Note: the PDK is modified. The flow below ran on IHP SG13G2 with a modified .lib file, in which the cells' delays, pin capacitances and power were randomly rescaled. The results are therefore not those of the original IHP SG13G2. The other PDK files (.lef, .gds, wire RC) are unchanged.

$ cat config.mk
export PLATFORM = ihp-sg13g2
export DESIGN_NAME = data_channel
export DESIGN_NICKNAME = d
export VERILOG_FILES = /design/src/rtl/data_channel.sv
export SDC_FILE = /design/constraint.sdc
export NUM_CORES = 1
export LEC_CHECK = 0
export ABC_AREA = 1
export BUFFER_PORTS_ARGS = -buffer_cell sg13g2_buf_2
export CORE_UTILIZATION = 55
export CTS_BUF_LIST = sg13g2_buf_8 sg13g2_buf_16
export CTS_CLUSTER_DIAMETER = 200
export DETAILED_ROUTE_END_ITERATION = 7
export LIB_FILES = /design/modified/sg13g2_stdcell_typ_1p20V_25C.lib
export PLACE_DENSITY_LB_ADDON = 0.15
export SLEW_MARGIN = 20
export SYNTH_ARGS = -nofsm -noshare
export SYNTH_HDL_FRONTEND = slang
export SYNTH_SLANG_ARGS = --single-unit
$ cat constraint.sdc
create_clock -name clk -period 1.8 [get_ports clk]
set_clock_uncertainty 0.1 [all_clocks]
set_input_delay 0.18 -clock clk [delete_from_list [all_inputs] [get_ports clk]]
set_output_delay 0.18 -clock clk [all_outputs]
set_load 0.02 [all_outputs]
$ cat src/rtl/data_channel.sv
// Two-stage SECDED link: stage 1 encodes data_in into the channel register,
// stage 2 decodes it, correcting single errors and flagging double errors.
module data_channel (
    input  logic       clk,
    input  logic       rst,
    input  logic [7:0] data_in,
    output logic [7:0] data_out,
    output logic       error_detected,
    output logic       error_corrected
);

    localparam int unsigned DW = 8;
    localparam int unsigned CW = 13;
    localparam int unsigned SW = 4;

    // Channel register; kept under this name so errors can be forced onto it.
    logic [CW-1:0] received_data;

    logic [DW-1:0] data_out_q, data_out_d;
    logic          det_q, det_d;
    logic          cor_q, cor_d;

    logic [CW-1:0] enc_d;
    logic [SW-1:0] syn;
    logic          par;
    logic [DW-1:0] raw_data;
    logic [DW-1:0] data_flip;

    // Hamming(12,8) with parity at 1,2,4,8 plus overall even parity in bit 0
    always_comb begin
        enc_d     = '0;
        enc_d[3]  = data_in[0];
        enc_d[5]  = data_in[1];
        enc_d[6]  = data_in[2];
        enc_d[7]  = data_in[3];
        enc_d[9]  = data_in[4];
        enc_d[10] = data_in[5];
        enc_d[11] = data_in[6];
        enc_d[12] = data_in[7];
        enc_d[1]  = data_in[0] ^ data_in[1] ^ data_in[3] ^ data_in[4] ^ data_in[6];
        enc_d[2]  = data_in[0] ^ data_in[2] ^ data_in[3] ^ data_in[5] ^ data_in[6];
        enc_d[4]  = data_in[1] ^ data_in[2] ^ data_in[3] ^ data_in[7];
        enc_d[8]  = data_in[4] ^ data_in[5] ^ data_in[6] ^ data_in[7];
        enc_d[0]  = ^enc_d[12:1];
    end

    // Syndrome includes the stored parity bit, so zero means consistent
    always_comb begin
        syn[0] = received_data[1] ^ received_data[3] ^ received_data[5]
               ^ received_data[7] ^ received_data[9] ^ received_data[11];
        syn[1] = received_data[2] ^ received_data[3] ^ received_data[6]
               ^ received_data[7] ^ received_data[10] ^ received_data[11];
        syn[2] = received_data[4] ^ received_data[5] ^ received_data[6]
               ^ received_data[7] ^ received_data[12];
        syn[3] = received_data[8] ^ received_data[9] ^ received_data[10]
               ^ received_data[11] ^ received_data[12];
        par    = ^received_data;
        raw_data = {received_data[12], received_data[11], received_data[10],
                    received_data[9], received_data[7], received_data[6],
                    received_data[5], received_data[3]};
    end

    // Only data positions matter for the corrected word; parity-bit fixes leave data alone
    always_comb begin
        data_flip[0] = (syn == SW'(3));
        data_flip[1] = (syn == SW'(5));
        data_flip[2] = (syn == SW'(6));
        data_flip[3] = (syn == SW'(7));
        data_flip[4] = (syn == SW'(9));
        data_flip[5] = (syn == SW'(10));
        data_flip[6] = (syn == SW'(11));
        data_flip[7] = (syn == SW'(12));
    end

    always_comb begin
        data_out_d = raw_data;
        det_d      = 1'b0;
        cor_d      = 1'b0;
        if (par) begin
            det_d = 1'b1;
            if (syn <= SW'(12)) begin
                cor_d      = 1'b1;
                data_out_d = raw_data ^ data_flip;
            end
        end else if (syn != '0) begin
            det_d = 1'b1;
        end
    end

    always_ff @(posedge clk or negedge rst) begin
        if (!rst) begin
            received_data <= '0;
            data_out_q    <= '0;
            det_q         <= 1'b0;
            cor_q         <= 1'b0;
        end else begin
            received_data <= enc_d;
            data_out_q    <= data_out_d;
            det_q         <= det_d;
            cor_q         <= cor_d;
        end
    end

    assign data_out        = data_out_q;
    assign error_detected  = det_q;
    assign error_corrected = cor_q;

endmodule

$ cat ihp-sg13g2_excerpts/config.mk
# From ihp-sg13g2/config.mk (excerpt)
# A value set with ?= is a default, which the design's own settings replace.
export DONT_USE_CELLS += \
sg13g2_lgcp_1 \
sg13g2_sighold \
sg13g2_slgcp_1 \
sg13g2_dfrbp_2
export IO_PLACER_V ?= Metal2
export IO_PLACER_H ?= Metal3
export CORE_MARGIN ?= 17.5
export PLACE_DENSITY ?= 0.65
export MIN_ROUTING_LAYER    ?= Metal2
export MAX_ROUTING_LAYER    ?= Metal5
$ cat ihp-sg13g2_excerpts/tech.lef
# From ihp-sg13g2/lef/sg13g2_tech.lef (excerpt)
LAYER Metal1
  TYPE ROUTING ;
  DIRECTION HORIZONTAL ;
  PITCH 0.42 ;
  WIDTH 0.16 ;
END Metal1
LAYER Metal2
  TYPE ROUTING ;
  DIRECTION VERTICAL ;
  PITCH 0.48 ;
  WIDTH 0.20 ;
END Metal2
LAYER Metal3
  TYPE ROUTING ;
  DIRECTION HORIZONTAL ;
  PITCH 0.42 ;
  WIDTH 0.20 ;
END Metal3
LAYER Metal4
  TYPE ROUTING ;
  DIRECTION VERTICAL ;
  PITCH 0.48 ;
  WIDTH 0.20 ;
END Metal4
LAYER Metal5
  TYPE ROUTING ;
  DIRECTION HORIZONTAL ;
  PITCH 0.42 ;
  WIDTH 0.20 ;
END Metal5
# From ihp-sg13g2/lef/sg13g2_stdcell.lef (excerpt)
SITE CoreSite
  CLASS CORE ;
  SIZE 0.48 BY 3.78 ;
END CoreSite
$ cat ihp-sg13g2_excerpts/setRC.tcl
# From ihp-sg13g2/setRC.tcl (excerpt)
# kohm/um and pF/um, for estimates until the routed wires are extracted.
set_layer_rc -layer Metal2 -resistance 2.53519E-03 -capacitance 1.69121E-04
set_layer_rc -layer Metal3 -resistance 1.54329E-03 -capacitance 1.82832E-04
set_layer_rc -layer Metal4 -resistance 6.31424E-04 -capacitance 1.66454E-04
set_layer_rc -layer Metal5 -resistance 6.84051E-04 -capacitance 8.57431E-05
set_wire_rc -signal -resistance 2.07259E-03 -capacitance 1.73072E-04
set_wire_rc -clock -resistance 2.48603E-03 -capacitance 1.44812E-04
$ cat ihp-sg13g2_excerpts/modified/cells.lib
/* modified .lib (not the original values) */
/* Excerpt of the modified library that the flow read. Cells: for some kinds of gate, the type with
   the most instances after synthesis of run 1. Some cells of the worst setup path after layout of
   run 1 are included. Some of that path's arcs have their delay table, with only the index points
   near the path's slews and loads. The other tables are samples, cut to their first index points.
   Everything else is left out. */
/* /design/modified/sg13g2_stdcell_typ_1p20V_25C.lib (modified) */
library (sg13g2_stdcell_typ_1p20V_25C) {
  delay_model : table_lookup;
  capacitive_load_unit (1,pf);
  leakage_power_unit : "1pW";
  time_unit : "1ns";
  voltage_unit : "1V";
  nom_voltage : 1.2;
  power_lut_template (POWER_7x7ds1) {
    variable_1 : input_transition_time;
    variable_2 : total_output_net_capacitance;
  }
  lu_table_template (TIMING_DELAY_7x7ds1) {
    variable_1 : input_net_transition;
    variable_2 : total_output_net_capacitance;
  }
  power_lut_template (passive_POWER_7x1ds1) {
    variable_1 : input_transition_time;
  }
  cell (sg13g2_a21oi_1) {
    area : 9.072;
    cell_leakage_power : 73.2653;
    pin (Y) {
      direction : "output";
      function : "!((A1*A2)+B1)";
    }
    pin (A1) {
      direction : "input";
      capacitance : 0.00304406;
    }
    pin (A2) {
      direction : "input";
      capacitance : 0.00307998;
    }
    pin (B1) {
      direction : "input";
      capacitance : 0.00290707;
    }
  }
  cell (sg13g2_a21oi_2) {
    area : 14.5152;
    pin (Y) {
      direction : "output";
      function : "!((A1*A2)+B1)";
      timing () {
        related_pin : "A1";
        timing_sense : negative_unate;
        timing_type : combinational;
        cell_rise (TIMING_DELAY_7x7ds1) {
          index_1 ("0.0186, 0.0966");
          index_2 ("0.001, 0.0468");
          values ( \
            "0.0345783, 0.144601", \
            "0.0545113, 0.170823" \
          );
        }
      }
    }
    pin (A1) {
      direction : "input";
      capacitance : 0.00587117;
    }
    pin (A2) {
      direction : "input";
      capacitance : 0.00614108;
    }
    pin (B1) {
      direction : "input";
      capacitance : 0.00569651;
    }
  }
  cell (sg13g2_dfrbpq_1) {
    area : 48.9888;
    cell_leakage_power : 439.044;
    pin (Q) {
      direction : "output";
      function : "IQ";
      timing () {
        related_pin : "CLK";
        timing_sense : non_unate;
        timing_type : rising_edge;
        cell_fall (TIMING_DELAY_7x7ds1) {
          index_1 ("0.0186, 0.0966, 0.174");
          index_2 ("0.039, 0.0648");
          values ( \
            "0.175486, 0.216618", \
            "0.202754, 0.243865", \
            "0.22091, 0.262007" \
          );
        }
      }
    }
    pin (CLK) {
      direction : "input";
      capacitance : 0.0034344;
      internal_power () {
        rise_power (passive_POWER_7x1ds1) {
          index_1 ("0.0186, 0.0966");
          values ( \
            "0.0109363, 0.0105539" \
          );
        }
      }
    }
    pin (D) {
      direction : "input";
      capacitance : 0.00176033;
    }
    pin (RESET_B) {
      direction : "input";
      capacitance : 0.00630746;
    }
    ff (IQ,IQN) {
      clear : "RESET_B'";
      clocked_on : "CLK";
      next_state : "D";
    }
  }
  cell (sg13g2_inv_1) {
    area : 5.4432;
    cell_leakage_power : 68.0435;
    pin (Y) {
      direction : "output";
      function : "!(A)";
    }
    pin (A) {
      direction : "input";
      capacitance : 0.00335492;
    }
  }
  cell (sg13g2_inv_4) {
    area : 10.8864;
    pin (Y) {
      direction : "output";
      function : "!(A)";
      timing () {
        related_pin : "A";
        timing_sense : negative_unate;
        timing_type : combinational;
        cell_rise (TIMING_DELAY_7x7ds1) {
          index_1 ("0.0966, 0.174");
          index_2 ("0.001, 0.0936");
          values ( \
            "0.0335513, 0.13697", \
            "0.0410086, 0.173167" \
          );
        }
      }
    }
    pin (A) {
      direction : "input";
      capacitance : 0.0131287;
    }
  }
  cell (sg13g2_nand2_1) {
    area : 7.2576;
    cell_leakage_power : 73.9335;
    pin (Y) {
      direction : "output";
      function : "!(A*B)";
      internal_power () {
        related_pin : "B";
        rise_power (POWER_7x7ds1) {
          index_1 ("0.0186, 0.0966, 0.174");
          index_2 ("0.001, 0.0234, 0.039");
          values ( \
            "0.00163043, 0.00175375, 0.00173312", \
            "0.00150292, 0.00163996, 0.00164431", \
            "0.00160016, 0.00158842, 0.00161944" \
          );
        }
      }
    }
    pin (A) {
      direction : "input";
      capacitance : 0.00352083;
    }
    pin (B) {
      direction : "input";
      capacitance : 0.00363331;
    }
  }
  cell (sg13g2_nand2_2) {
    area : 10.8864;
    pin (Y) {
      direction : "output";
      function : "!(A*B)";
      timing () {
        related_pin : "A";
        timing_sense : negative_unate;
        timing_type : combinational;
        cell_fall (TIMING_DELAY_7x7ds1) {
          index_1 ("0.0186, 0.0966, 0.174");
          index_2 ("0.001, 0.0468, 0.078");
          values ( \
            "0.0283142, 0.131057, 0.198885", \
            "0.0496375, 0.173283, 0.241935", \
            "0.0616686, 0.20996, 0.282824" \
          );
        }
      }
    }
    pin (A) {
      direction : "input";
      capacitance : 0.00682178;
    }
    pin (B) {
      direction : "input";
      capacitance : 0.00697002;
    }
  }
  cell (sg13g2_nor2_1) {
    area : 7.2576;
    cell_leakage_power : 51.4126;
    pin (Y) {
      direction : "output";
      function : "!(A+B)";
      timing () {
        related_pin : "A";
        timing_sense : negative_unate;
        timing_type : combinational;
        cell_rise (TIMING_DELAY_7x7ds1) {
          index_1 ("0.0186, 0.0966");
          index_2 ("0.001, 0.0234, 0.039");
          values ( \
            "0.0356557, 0.146979, 0.223292", \
            "0.055769, 0.173434, 0.250003" \
          );
        }
      }
      internal_power () {
        related_pin : "B";
        rise_power (POWER_7x7ds1) {
          index_1 ("0.0186, 0.0966, 0.174");
          index_2 ("0.001, 0.0234, 0.039");
          values ( \
            "0.00201821, 0.00239569, 0.00239796", \
            "0.00194284, 0.00216684, 0.00219893", \
            "0.00208206, 0.00214686, 0.00216406" \
          );
        }
      }
    }
    pin (A) {
      direction : "input";
      capacitance : 0.00413532;
    }
    pin (B) {
      direction : "input";
      capacitance : 0.00396992;
    }
  }
  cell (sg13g2_nor2_2) {
    area : 10.8864;
    pin (Y) {
      direction : "output";
      function : "!(A+B)";
      timing () {
        related_pin : "B";
        timing_sense : negative_unate;
        timing_type : combinational;
        cell_rise (TIMING_DELAY_7x7ds1) {
          index_1 ("0.0186, 0.0966");
          index_2 ("0.001, 0.0234");
          values ( \
            "0.0264018, 0.0844196", \
            "0.0438472, 0.113256" \
          );
        }
      }
    }
    pin (A) {
      direction : "input";
      capacitance : 0.00789252;
    }
    pin (B) {
      direction : "input";
      capacitance : 0.00762188;
    }
  }
  cell (sg13g2_or2_1) {
    area : 9.072;
    cell_leakage_power : 75.8307;
    pin (X) {
      direction : "output";
      function : "(A+B)";
      timing () {
        related_pin : "A";
        timing_sense : positive_unate;
        timing_type : combinational;
        cell_rise (TIMING_DELAY_7x7ds1) {
          index_1 ("0.0186, 0.0966");
          index_2 ("0.001, 0.0234, 0.039");
          values ( \
            "0.047348, 0.102766, 0.13925", \
            "0.0785655, 0.134424, 0.170952" \
          );
        }
      }
    }
    pin (A) {
      direction : "input";
      capacitance : 0.00313531;
    }
    pin (B) {
      direction : "input";
      capacitance : 0.00291734;
    }
  }
  cell (sg13g2_xnor2_1) {
    area : 14.5152;
    cell_leakage_power : 149.971;
    pin (Y) {
      direction : "output";
      function : "!(A^B)";
      timing () {
        related_pin : "A";
        timing_sense : non_unate;
        timing_type : combinational;
        cell_rise (TIMING_DELAY_7x7ds1) {
          index_1 ("0.0186, 0.0966");
          index_2 ("0.001, 0.0234");
          values ( \
            "0.0658193, 0.225562", \
            "0.0991447, 0.264485" \
          );
        }
      }
    }
    pin (A) {
      direction : "input";
      capacitance : 0.00668993;
    }
    pin (B) {
      direction : "input";
      capacitance : 0.00605509;
    }
  }
}
Results with the modified .lib:
* Cells and area after synthesis of run 1, for the excerpt's cell types
** Instances and area
- nor2_1 :: count 54, total area 391.9 µm²
- nand2_1 :: count 28, total area 203.2 µm²
- dfrbpq_1 :: count 23, total area 1126.7 µm²
- a21oi_1 :: count 18, total area 163.3 µm²
- inv_1 :: count 16, total area 87.1 µm²
- xnor2_1 :: count 13, total area 188.7 µm²
- nor2_2 :: count 12, total area 130.6 µm²
- nand2_2 :: count 7, total area 76.2 µm²
- a21oi_2 :: count 2, total area 29.0 µm²
- inv_4 :: count 2, total area 21.8 µm²
- or2_1 :: count 1, total area 9.1 µm²
- types not in the excerpt (8) :: count 31, total area 299.4 µm²
- all cells :: count 207, total area 2727.0 µm²

* Slew, load and delay along the final worst setup path of run 1
Extracted parasitics: loads include the wires, and delays are computed at the effective capacitance, not at the whole load.
** Launch
- Kind :: flip-flop to flip-flop
- Clock arrival at the launching flip-flop :: 0.1280 ns
** Arc by arc
- dfrbpq_1 :: pins CLK to Q, edges rise to fall, input wire delay 0.0000 ns, input slew 0.0235 ns, output load 0.0507 pF, cell delay 0.1953 ns, arrival at the output 0.3233 ns
- inv_4 :: pins A to Y, edges fall to rise, input wire delay 0.0008 ns, input slew 0.1150 ns, output load 0.0266 pF, cell delay 0.0657 ns, arrival at the output 0.3899 ns
- nor2_1 :: pins B to Y, edges rise to fall, input wire delay 0.0002 ns, input slew 0.0527 ns, output load 0.0099 pF, cell delay 0.0476 ns, arrival at the output 0.4377 ns
- nor2_2 :: pins B to Y, edges fall to rise, input wire delay 0.0002 ns, input slew 0.0503 ns, output load 0.0166 pF, cell delay 0.0770 ns, arrival at the output 0.5148 ns
- nor2_1 :: pins A to Y, edges rise to fall, input wire delay 0.0003 ns, input slew 0.0742 ns, output load 0.0054 pF, cell delay 0.0483 ns, arrival at the output 0.5634 ns
- nor2_1 :: pins A to Y, edges fall to rise, input wire delay 0.0000 ns, input slew 0.0314 ns, output load 0.0220 pF, cell delay 0.1440 ns, arrival at the output 0.7075 ns
- nand2_1 :: pins A to Y, edges rise to fall, input wire delay 0.0006 ns, input slew 0.1652 ns, output load 0.0066 pF, cell delay 0.0994 ns, arrival at the output 0.8075 ns
- a21oi_2 :: pins A1 to Y, edges fall to rise, input wire delay 0.0001 ns, input slew 0.0731 ns, output load 0.0252 pF, cell delay 0.1086 ns, arrival at the output 0.9162 ns
- nand2_2 :: pins A to Y, edges rise to fall, input wire delay 0.0004 ns, input slew 0.1037 ns, output load 0.0252 pF, cell delay 0.1170 ns, arrival at the output 1.0337 ns
- nor3_1 :: pins C to Y, edges fall to rise, input wire delay 0.0001 ns, input slew 0.0980 ns, output load 0.0080 pF, cell delay 0.1230 ns, arrival at the output 1.1567 ns
- nor2_1 :: pins A to Y, edges rise to fall, input wire delay 0.0001 ns, input slew 0.1205 ns, output load 0.0024 pF, cell delay 0.0520 ns, arrival at the output 1.2087 ns
** End of the path
- Arrival :: 1.2087 ns
- Data required time :: 1.7464 ns
- Path slack :: 0.5376 ns

Results with the modified .lib:
==> results of run 1 <==
[registers in the layout, summed over array words and instances, names as in the netlist]
signal           count
error_corrected      1
received_data       13
error_detected       1
data_out             8
[metal layers]
metal	wire length (um)	vias up	global-route usage	share of wire
Metal4	329	2	0.00531	0.075
Metal3	1640	61	0.0785	0.37
Metal2	2400	564	0.173	0.55
Metal5	14	-	0	0.0032
Metal1	-	724	-	-
[layout make-up]
type / instances / area, um2
fillers: 261 / 1720
multi-input cells: 161 / 1460
flip-flops and latches: 23 / 1130
repair buffers: 22 / 194
inverters: 23 / 145
clock buffers: 5 / 118
clock inverters: 1 / 5.44
[power breakdown]
part           internal (mW)  switching, mW
Sequential             0.759         0.0369
Clock                  0.141          0.145
Combinational          0.119          0.287
[stage by stage]
step / area (um2) / total power, mW
after floorplan: 2730 / 1.11
after global placement: 2920 / 1.19
after detailed placement: 2920 / 1.20
after CTS: 3040 / 1.50
after global routing: 3040 / 1.57
final: 3040 / 1.49
[Yosys cell counts (2+ instances only)]
master | n | share of area
dfrbpq_1 | 23 | 0.41
nor3_1 | 9 | 0.030
nand2_2 | 7 | 0.028
a21oi_1 | 18 | 0.060
nand2b_1 | 2 | 0.0067
inv_4 | 2 | 0.0080
nor2_1 | 54 | 0.14
xor2_1 | 3 | 0.016
nor2b_1 | 2 | 0.0067
inv_2 | 5 | 0.013
nand2_1 | 28 | 0.075
nor2_2 | 12 | 0.048
inv_1 | 16 | 0.032
nand3_1 | 8 | 0.027
a21oi_2 | 2 | 0.011
xnor2_1 | 13 | 0.069
[logic make-up (layout without fill, tap and decap cells)]
family                 count (synthesis)  in the layout
XOR/XNOR                              16             16
buffers and inverters                 23             51
flip-flops                            23             23
AND/OR/NAND/NOR                      125            125
AO/OA/AOI/OAI                         20             20
[how the worst max path moves through the flow]
stage,end,start,cells past startpoint,slack [ps]
final,data_out[3]$_DFF_PN0_,received_data[7]$_DFF_PN0_,10,540
after global placement,data_out[3]$_DFF_PN0_,received_data[7]$_DFF_PN0_,10,590
after global routing,data_out[5]$_DFF_PN0_,received_data[7]$_DFF_PN0_,11,440
after floorplan,data_out[4]$_DFF_PN0_,received_data[7]$_DFF_PN0_,10,730
after detailed placement,data_out[3]$_DFF_PN0_,received_data[7]$_DFF_PN0_,9,560
after CTS,data_out[3]$_DFF_PN0_,received_data[7]$_DFF_PN0_,9,550
[critical path, delay by kind of cell (launching register included)]
kind	cells	cell delay [ps]
AO/OA/AOI/OAI	1	110
buffers and inverters	1	70
flip-flops	1	200
AND/OR/NAND/NOR	8	710
==> impl_metrics.json, run 1 <==
{
  "synth_comb_area_leader": "simple AND/OR/NAND/NOR gates",
  "max_stage_delay_ps": 200,
  "place_inst": 229,
  "cts_tree": "built",
  "crit_top_cell": "nor2_1",
  "die-area_um2": 11100,
  "path_max_fanout": 8,
  "grt_pass1_vias": 1238,
  "setup_slack_ps": 538,
  "core_um2": 4770,
  "syn_avg_cell_area_um2": 13.2,
  "synth_compound_area_frac": 0.0705,
  "dieWidth_um": 105,
  "ys_seq_area_frac": 0.413,
  "irDropWorstVdd_mv": 4.82,
  "clock_latency_ps": 130,
  "grt_max_degree": 9,
  "fmax_ghz": 0.792,
  "ctsHoldBuffers": 0,
  "final_common_cell": "nor2_1",
  "worstHoldPathCells": 1,
  "worstRegToRegCells": 10,
  "ios": 20,
  "ys_types": 19,
  "drv_fanout": 0,
  "start_util": 0.572,
  "drive_gt1_frac": 0.230,
  "min_from": "data_in[1]",
  "min_period_over_period": 0.701,
  "worstReg2RegStart": "received_data[7]$_DFF_PN0_",
  "final_core_util": 0.639,
  "syn_nets": 217,
  "n_antenna_cell": 0,
  "clkSinkCount": 23,
  "clockBufferDepth": 2,
  "cts_setup_buffers": 0,
  "ys.flop_type": "dfrbpq_1",
  "grt_antenna_before_repair": 0,
  "final_cells": 235,
  "slew_headroom": 0.917,
  "layout_common_cells": "nor2_1, nand2_1, dfrbpq_1",
  "final_nets": 246,
  "fin_crit_ps": 1260,
  "crit_chain": "inv_4, nor2_1, nor2_2, nor2_1, nor2_1, nand2_1, a21oi_2, nand2_2, nor3_1, nor2_1",
  "crit_type": "flop to flop",
  "vias": 1351,
  "grt_remaining_overflow": 0,
  "cts_resized": 0,
  "drt-initial-drc-count": 76,
  "required_ps": 1750,
  "holdWs_ps": 40.6,
  "place_congestion": 0.493,
  "pre_cts_ws_ps": 558,
  "synthSimpleGateAreaFrac": 0.378,
  "r2r_slack_ps": 540,
  "hold_class": "input pin to flop",
  "maxSlewViolCount": 0,
  "row_count": 18,
  "netlist_instances": 207,
  "r2r_end": "data_out[3]$_DFF_PN0_",
  "finalSetupTns_ps": 0,
  "crit_arrival_ps": 1210,
  "rsz0062_at_grt": "false",
  "taps": 0,
  "grt_pass1_wl_um": 7300,
  "cts_root_buf": "buf_8",
  "yosysWarnings": 1,
  "crit_slowest_cell": "dfrbpq_1",
  "drc": 0,
  "p_leak_nw": 89.6,
  "whs_endpoint": "received_data[5]$_DFF_PN0_",
  "startpoint_type": "flop",
  "io_buffer_count": 19,
  "synth.area.mux_share": 0,
  "end_kind": "flop",
  "setup_viol": 0,
  "grt_usage": 0.0610,
  "area.growth.synth_to_final_pct": 11.6,
  "dp_hpwl_um": 3630,
  "wire_per_inst_um": 18.7,
  "synth_xor_area_frac": 0.0852,
  "hold_viol": 0,
  "clkTransAtPathRegs_ps": 30,
  "htreeDepth": 2,
  "p_per_area_nw_per_um2": 489,
  "drtPass1Iterations": 4,
  "worst_slew_pin_slew_ps": 209,
  "cts_inserted_buffers": 5,
  "die_y_um": 105,
  "status": "finished clean",
  "maxCapViolations": 0,
  "viasPerCell": 5.75,
  "ant_nets": 0,
  "ys_seq_elements": 23,
  "wl_um": 4390,
  "syn_area_um2": 2730
}
Note: power is estimated with default switching activity, not from simulation.
==> inputs of run 2 (changes only) <==
Settings changed: CORE_UTILIZATION 55 to 52.
Clock period 1.8 ns to 1.1 ns, I/O delays scaled along.
Results with the modified .lib:
==> run 2 against run 1 <==
The flow now finishes with violations (setup timing). Combinational power rose by 100%. Non-clock buffer count rose by 44. Sequential share of layout area fell by 5.1 points. Die area rose by 3.8%. Clock-buffer cell count did not move. First-iteration DRC count rose by 25%. Final area rose by 17%. Core utilization rose by 9.0 points. Via count rose by 11%. Critical path type unchanged. Highest routed layer unchanged.
==> impl_metrics.json, run 2 (synthesized netlist as in run 1, its figures left out) <==
{
  "status": "finished with violations",
  "violations": "setup timing",
  "hold_class": "input pin to async pin",
  "cts_tree": "built",
  "n_antenna_cell": 0,
  "fin_crit_ps": 1190,
  "start_util": 0.557,
  "cts_root_buf": "buf_8",
  "rsz0062_at_grt": "true",
  "drive_gt1_frac": 0.326,
  "core_um2": 4900,
  "final_common_cell": "nor2_1",
  "finalSetupTns_ps": -633,
  "place_area_um2": 3110,
  "r2r_end": "data_out[4]$_DFF_PN0_",
  "grt_pass1_vias": 1416,
  "grt_usage": 0.0656,
  "grt_antenna_before_repair": 0,
  "ant_nets": 0,
  "area.growth.synth_to_final_pct": 30.9,
  "path_max_fanout": 8,
  "cts_inserted_buffers": 5,
  "grt_remaining_overflow": 0,
  "use_metal3": 0.0824,
  "maxCapViolations": 0,
  "fmax_ghz": 0.837,
  "irDropWorstVdd_mv": 15.1,
  "use_metal2": 0.190,
  "final_core_util": 0.729,
  "row_count": 18,
  "drtPass1Iterations": 4,
  "setup_viol": 10,
  "r2r_slack_ps": -90,
  "max_stage_delay_ps": 180,
  "clockBufferDepth": 2,
  "viasPerCell": 5.38,
  "grt-busiest-layer": "Metal2",
  "layout_common_cells": "nor2_1, buf_1, nor2_2",
  "clock_latency_ps": 130,
  "grt_pass1_wl_um": 8210,
  "setup_slack_ps": -94.5,
  "hold_viol": 0,
  "slew_headroom": 0.913,
  "taps": 0,
  "worstRegToRegCells": 11,
  "final_cell_area_um2": 3570,
  "grt_util_metal4": 0.00468,
  "worstReg2RegStart": "received_data[7]$_DFF_PN0_",
  "io_buffer_count": 19,
  "crit_type": "flop to flop",
  "final_nets": 290,
  "pre_cts_ws_ps": -96.3,
  "wire_per_inst_um": 18.1,
  "htreeDepth": 2,
  "vias": 1500,
  "startpoint_type": "flop",
  "maxSlewViolCount": 0,
  "clkSinkCount": 23,
  "drc": 0,
  "die_y_um": 107,
  "required_ps": 1040,
  "drt-initial-drc-count": 95,
  "power.total_mw": 2.59,
  "p_per_area_nw_per_um2": 726,
  "dp_hpwl_um": 3750,
  "die-area_um2": 11500,
  "clkTransAtPathRegs_ps": 30,
  "place_congestion": 0.489,
  "p_leak_nw": 78.2,
  "grt_max_degree": 9,
  "worst_slew_pin_slew_ps": 217,
  "crit_arrival_ps": 1140,
  "largest_reg_flops": 13,
  "crit_slowest_cell": "dfrbpq_2",
  "ios": 20,
  "largest-register": "received_data",
  "end_kind": "flop",
  "dieWidth_um": 107,
  "crit_chain": "inv_4, nand2_2, nand2_2, nor2_2, nor2_2, buf_2, nor2_1, nor2_1, nor3_2, nand3_1, nand2_1",
  "wl_um": 5050,
  "drv_fanout": 0,
  "min_period_over_period": 1.09
}
## run 2: where the power goes
group | internal, mW | switching, mW
clock | 0.230 | 0.233
combinational | 0.262 | 0.555
sequential | 1.25 | 0.0606
## run 2: critical path: cells and delay by family, from the launching register on
family,cells,cell delay [ps]
DFF,1,180
buffers and inverters,2,140
and+or+nand+nor,9,690
## run 2: layout make-up
cell class                      count  area, um2
Multi-Input combinational cell    161       1560
Clock buffer                        5        118
Clock inverter                      1       5.44
Inverter                           23        149
Fill cell                         237       1330
Sequential cell                    23       1140
Timing Repair Buffer               66        597
## run 2: per-stage QoR
| stage | instances | hold WS (ps) |
|---|---|---|
| after floorplan | 207 | 33.2 |
| after global placement | 255 | 103 |
| after detailed placement | 255 | 103 |
| after CTS | 277 | 79.9 |
| after global routing | 279 | 90.2 |
| final | 279 | 82.0 |
## run 2: routing by layer
metal | up-vias | routed length (um)
Metal2 | 622 | 2920
Metal4 | 4 | 334
Metal3 | 69 | 1780
Metal1 | 805 | -
Metal5 | - | 6
## run 2: timing repair
| item | in CTS | in global routing |
|---|---|---|
| pin swaps | 15 | 13 |
| setup endpoints to repair | 10 | 10 |
| endpoints found under the hold margin | 8 | 0 |
| hold buffers | 8 | 0 |
| setup buffers | 8 | 2 |
| gates cloned | 0 | 0 |
| resized for setup | 25 | 9 |
## run 2: how the worst max path moves through the flow
| stage | from | endpoint | slack (ps) | depth (start not counted) |
|---|---|---|---|---|
| finish | received_data[7]$_DFF_PN0_ | data_out[4]$_DFF_PN0_ | -90 | 11 |
| global route | received_data[7]$_DFF_PN0_ | data_out[5]$_DFF_PN0_ | -190 | 11 |
| CTS | received_data[7]$_DFF_PN0_ | data_out[4]$_DFF_PN0_ | -50 | 11 |
| detailed placement | received_data[7]$_DFF_PN0_ | data_out[3]$_DFF_PN0_ | -100 | 10 |
| global placement | received_data[7]$_DFF_PN0_ | data_out[2]$_DFF_PN0_ | -40 | 10 |
| floorplan | received_data[7]$_DFF_PN0_ | data_out[4]$_DFF_PN0_ | 30 | 10 |
==> inputs of run 3 (changes only) <==
Settings changed: CORE_UTILIZATION 52 to 55, PLACE_DENSITY set to 0.8, PLACE_DENSITY_LB_ADDON 0.15 to not set.
Clock period 1.1 ns to 1.4 ns, I/O delays scaled along.
Results with the modified .lib:
==> run 3 against run 2 <==
The run now ends clean. Critical path depth fell by 5. Die area fell by 3.7%. Final area fell by 13%. Global-route usage fell by 0.73 points. Sequential share of layout area rose by 4.6 points. Combinational power fell by 36%. Flip-flop and latch count did not move. Clock power fell by 22%. Power fell by 26%. Largest cell class unchanged. Largest power group unchanged. Highest routed layer is now Metal4.
==> impl_metrics.json, run 3 (synthesized netlist as in run 1, its figures left out) <==
{
  "power_switching_mw": 0.592,
  "min_from": "data_in[5]",
  "finalSetupTns_ps": 0,
  "status": "finished clean",
  "cts_inserted_buffers": 5,
  "viasPerCell": 5.34,
  "whs_endpoint": "received_data[10]$_DFF_PN0_",
  "final_nets": 249,
  "die-area_um2": 11100,
  "required_ps": 1330,
  "crit_slowest_cell": "dlygate4sd3_1",
  "n_antenna_cell": 0,
  "maxCapViolations": 0,
  "crit_top_cell": "xnor2_1",
  "grt_pass1_vias": 1291,
  "slew_headroom": 0.918,
  "grt_max_degree": 9,
  "wl_um": 4160,
  "fmax_ghz": 0.784,
  "worstHoldPathCells": 1,
  "startpoint_type": "input pin",
  "final_common_cell": "nor2_1",
  "core_um2": 4770,
  "r2r_slack_ps": 190,
  "drc": 0,
  "irDropWorstVdd_mv": 8.52,
  "ant_nets": 0,
  "rsz0062_at_grt": "false",
  "worstReg2RegStart": "received_data[7]$_DFF_PN0_",
  "ios": 20,
  "cts_tree": "built",
  "clkSinkCount": 23,
  "crit_chain": "dlygate4sd3_1, buf_2, xnor2_1, xnor2_1, xor2_1, xnor2_1",
  "power.total_mw": 1.91,
  "largest_reg_flops": 13,
  "drtPass1Iterations": 4,
  "end_kind": "flop",
  "clockBufferDepth": 2,
  "taps": 0,
  "drv_fanout": 0,
  "grt_usage": 0.0583,
  "netSwitchingFraction": 0.311,
  "hold_class": "input pin to flop",
  "largest-register": "received_data",
  "drt-initial-drc-count": 123,
  "die_y_um": 105,
  "clkTransAtPathRegs_ps": 20,
  "pwr-share-comb": 0.273,
  "worst_slew_pin_slew_ps": 205,
  "nFillCells": 271,
  "max_stage_delay_ps": 310,
  "crit_type": "input pin to flop",
  "fin_crit_ps": 1270,
  "layout_common_cells": "nor2_1, nand2_1, dfrbpq_1",
  "grt_pass1_wl_um": 7030,
  "drive_gt1_frac": 0.227,
  "cts_root_buf": "buf_8",
  "io_buffer_count": 19,
  "area.growth.synth_to_final_pct": 13.4,
  "p_leak_nw": 86.7,
  "p_per_area_nw_per_um2": 616,
  "grt_antenna_before_repair": 0,
  "worstRegToRegCells": 11,
  "clock_latency_ps": 130,
  "place_congestion": 0.488,
  "vias": 1272,
  "p_int_mw": 1.31,
  "r2r_end": "data_out[0]$_DFF_PN0_",
  "dp_hpwl_um": 3340,
  "cts_resized": 0,
  "hold_viol": 0,
  "setup_viol": 0,
  "min_period_over_period": 0.911,
  "clkPwrFrac": 0.190,
  "htreeDepth": 2,
  "start_util": 0.572,
  "wire_per_inst_um": 17.5,
  "row_count": 18,
  "dieWidth_um": 105,
  "path_max_fanout": 3,
  "sequentialPowerShare": 0.537,
  "crit_arrival_ps": 1210,
  "maxSlewViolCount": 0,
  "grt_remaining_overflow": 0
}
run 3: cell count changes in the layout (fill, tap and decap cells not counted), sizes merged:
cell         previous run  this run
buf                    63        27
dlygate4sd3             8         3
run 3: worst max path at each step:
stage / start / to / slack [ps] / cells after the start
after detailed placement: received_data[7]$_DFF_PN0_ / data_out[0]$_DFF_PN0_ / 210 / 11
final: data_in[1] / received_data[0]$_DFF_PN0_ / 130 / 6
after floorplan: received_data[7]$_DFF_PN0_ / data_out[4]$_DFF_PN0_ / 330 / 10
after CTS: data_in[1] / received_data[0]$_DFF_PN0_ / 120 / 6
after global routing: received_data[7]$_DFF_PN0_ / data_out[4]$_DFF_PN0_ / 70 / 10
after global placement: received_data[7]$_DFF_PN0_ / data_out[0]$_DFF_PN0_ / 220 / 11
run 3: per-stage QoR:
stage	hold slack [ps]	std cells	utilization	worst slack, ps	cell area [um2]
floorplan	63.2	207	-	334	2730
global placement	133	229	0.613	219	2920
detailed placement	134	229	0.613	209	2920
CTS	0.807	238	0.649	124	3090
global route	0.709	238	0.649	71.2	3090
finish	7.54	238	0.649	125	3090
run 3: per-layer routing:
metal	part of all wire	GRT usage	routed length, um
Metal2	0.54	0.143	2240
Metal5	0	0	0
Metal3	0.43	0.0931	1780
Metal4	0.033	0.00354	138
run 3: final cells by class:
class                   count  area, um2  share of cell area
clock buffers               5        118              0.0381
clock inverters             1       5.44             0.00176
inverters                  23        145              0.0469
multi-input cells         161       1460               0.470
flip-flops and latches     23       1130               0.364
repair buffers             25        243              0.0786
run 3: critical path: cells and delay by family:
| kind | cells | cell delay [ps] |
|---|---|---|
| xor+xnor | 4 | 680 |
| buf+inv | 2 | 390 |
run 3: timing repair:
item	4_1_cts	5_1_grt
endpoints found under the hold margin	3	0
hold buffers	3	0
endpoints found under the setup margin	0	0
setup buffers	0	0
run 3: power by group through the flow:
stage               Combinational, mW  Sequential [mW]  Clock, mW
floorplan                       0.376             1.04          0
global placement                0.506             1.03          0
detailed placement              0.512             1.03          0
CTS                             0.517             1.02      0.375
global route                    0.582             1.03      0.401
finish                          0.520             1.02      0.362
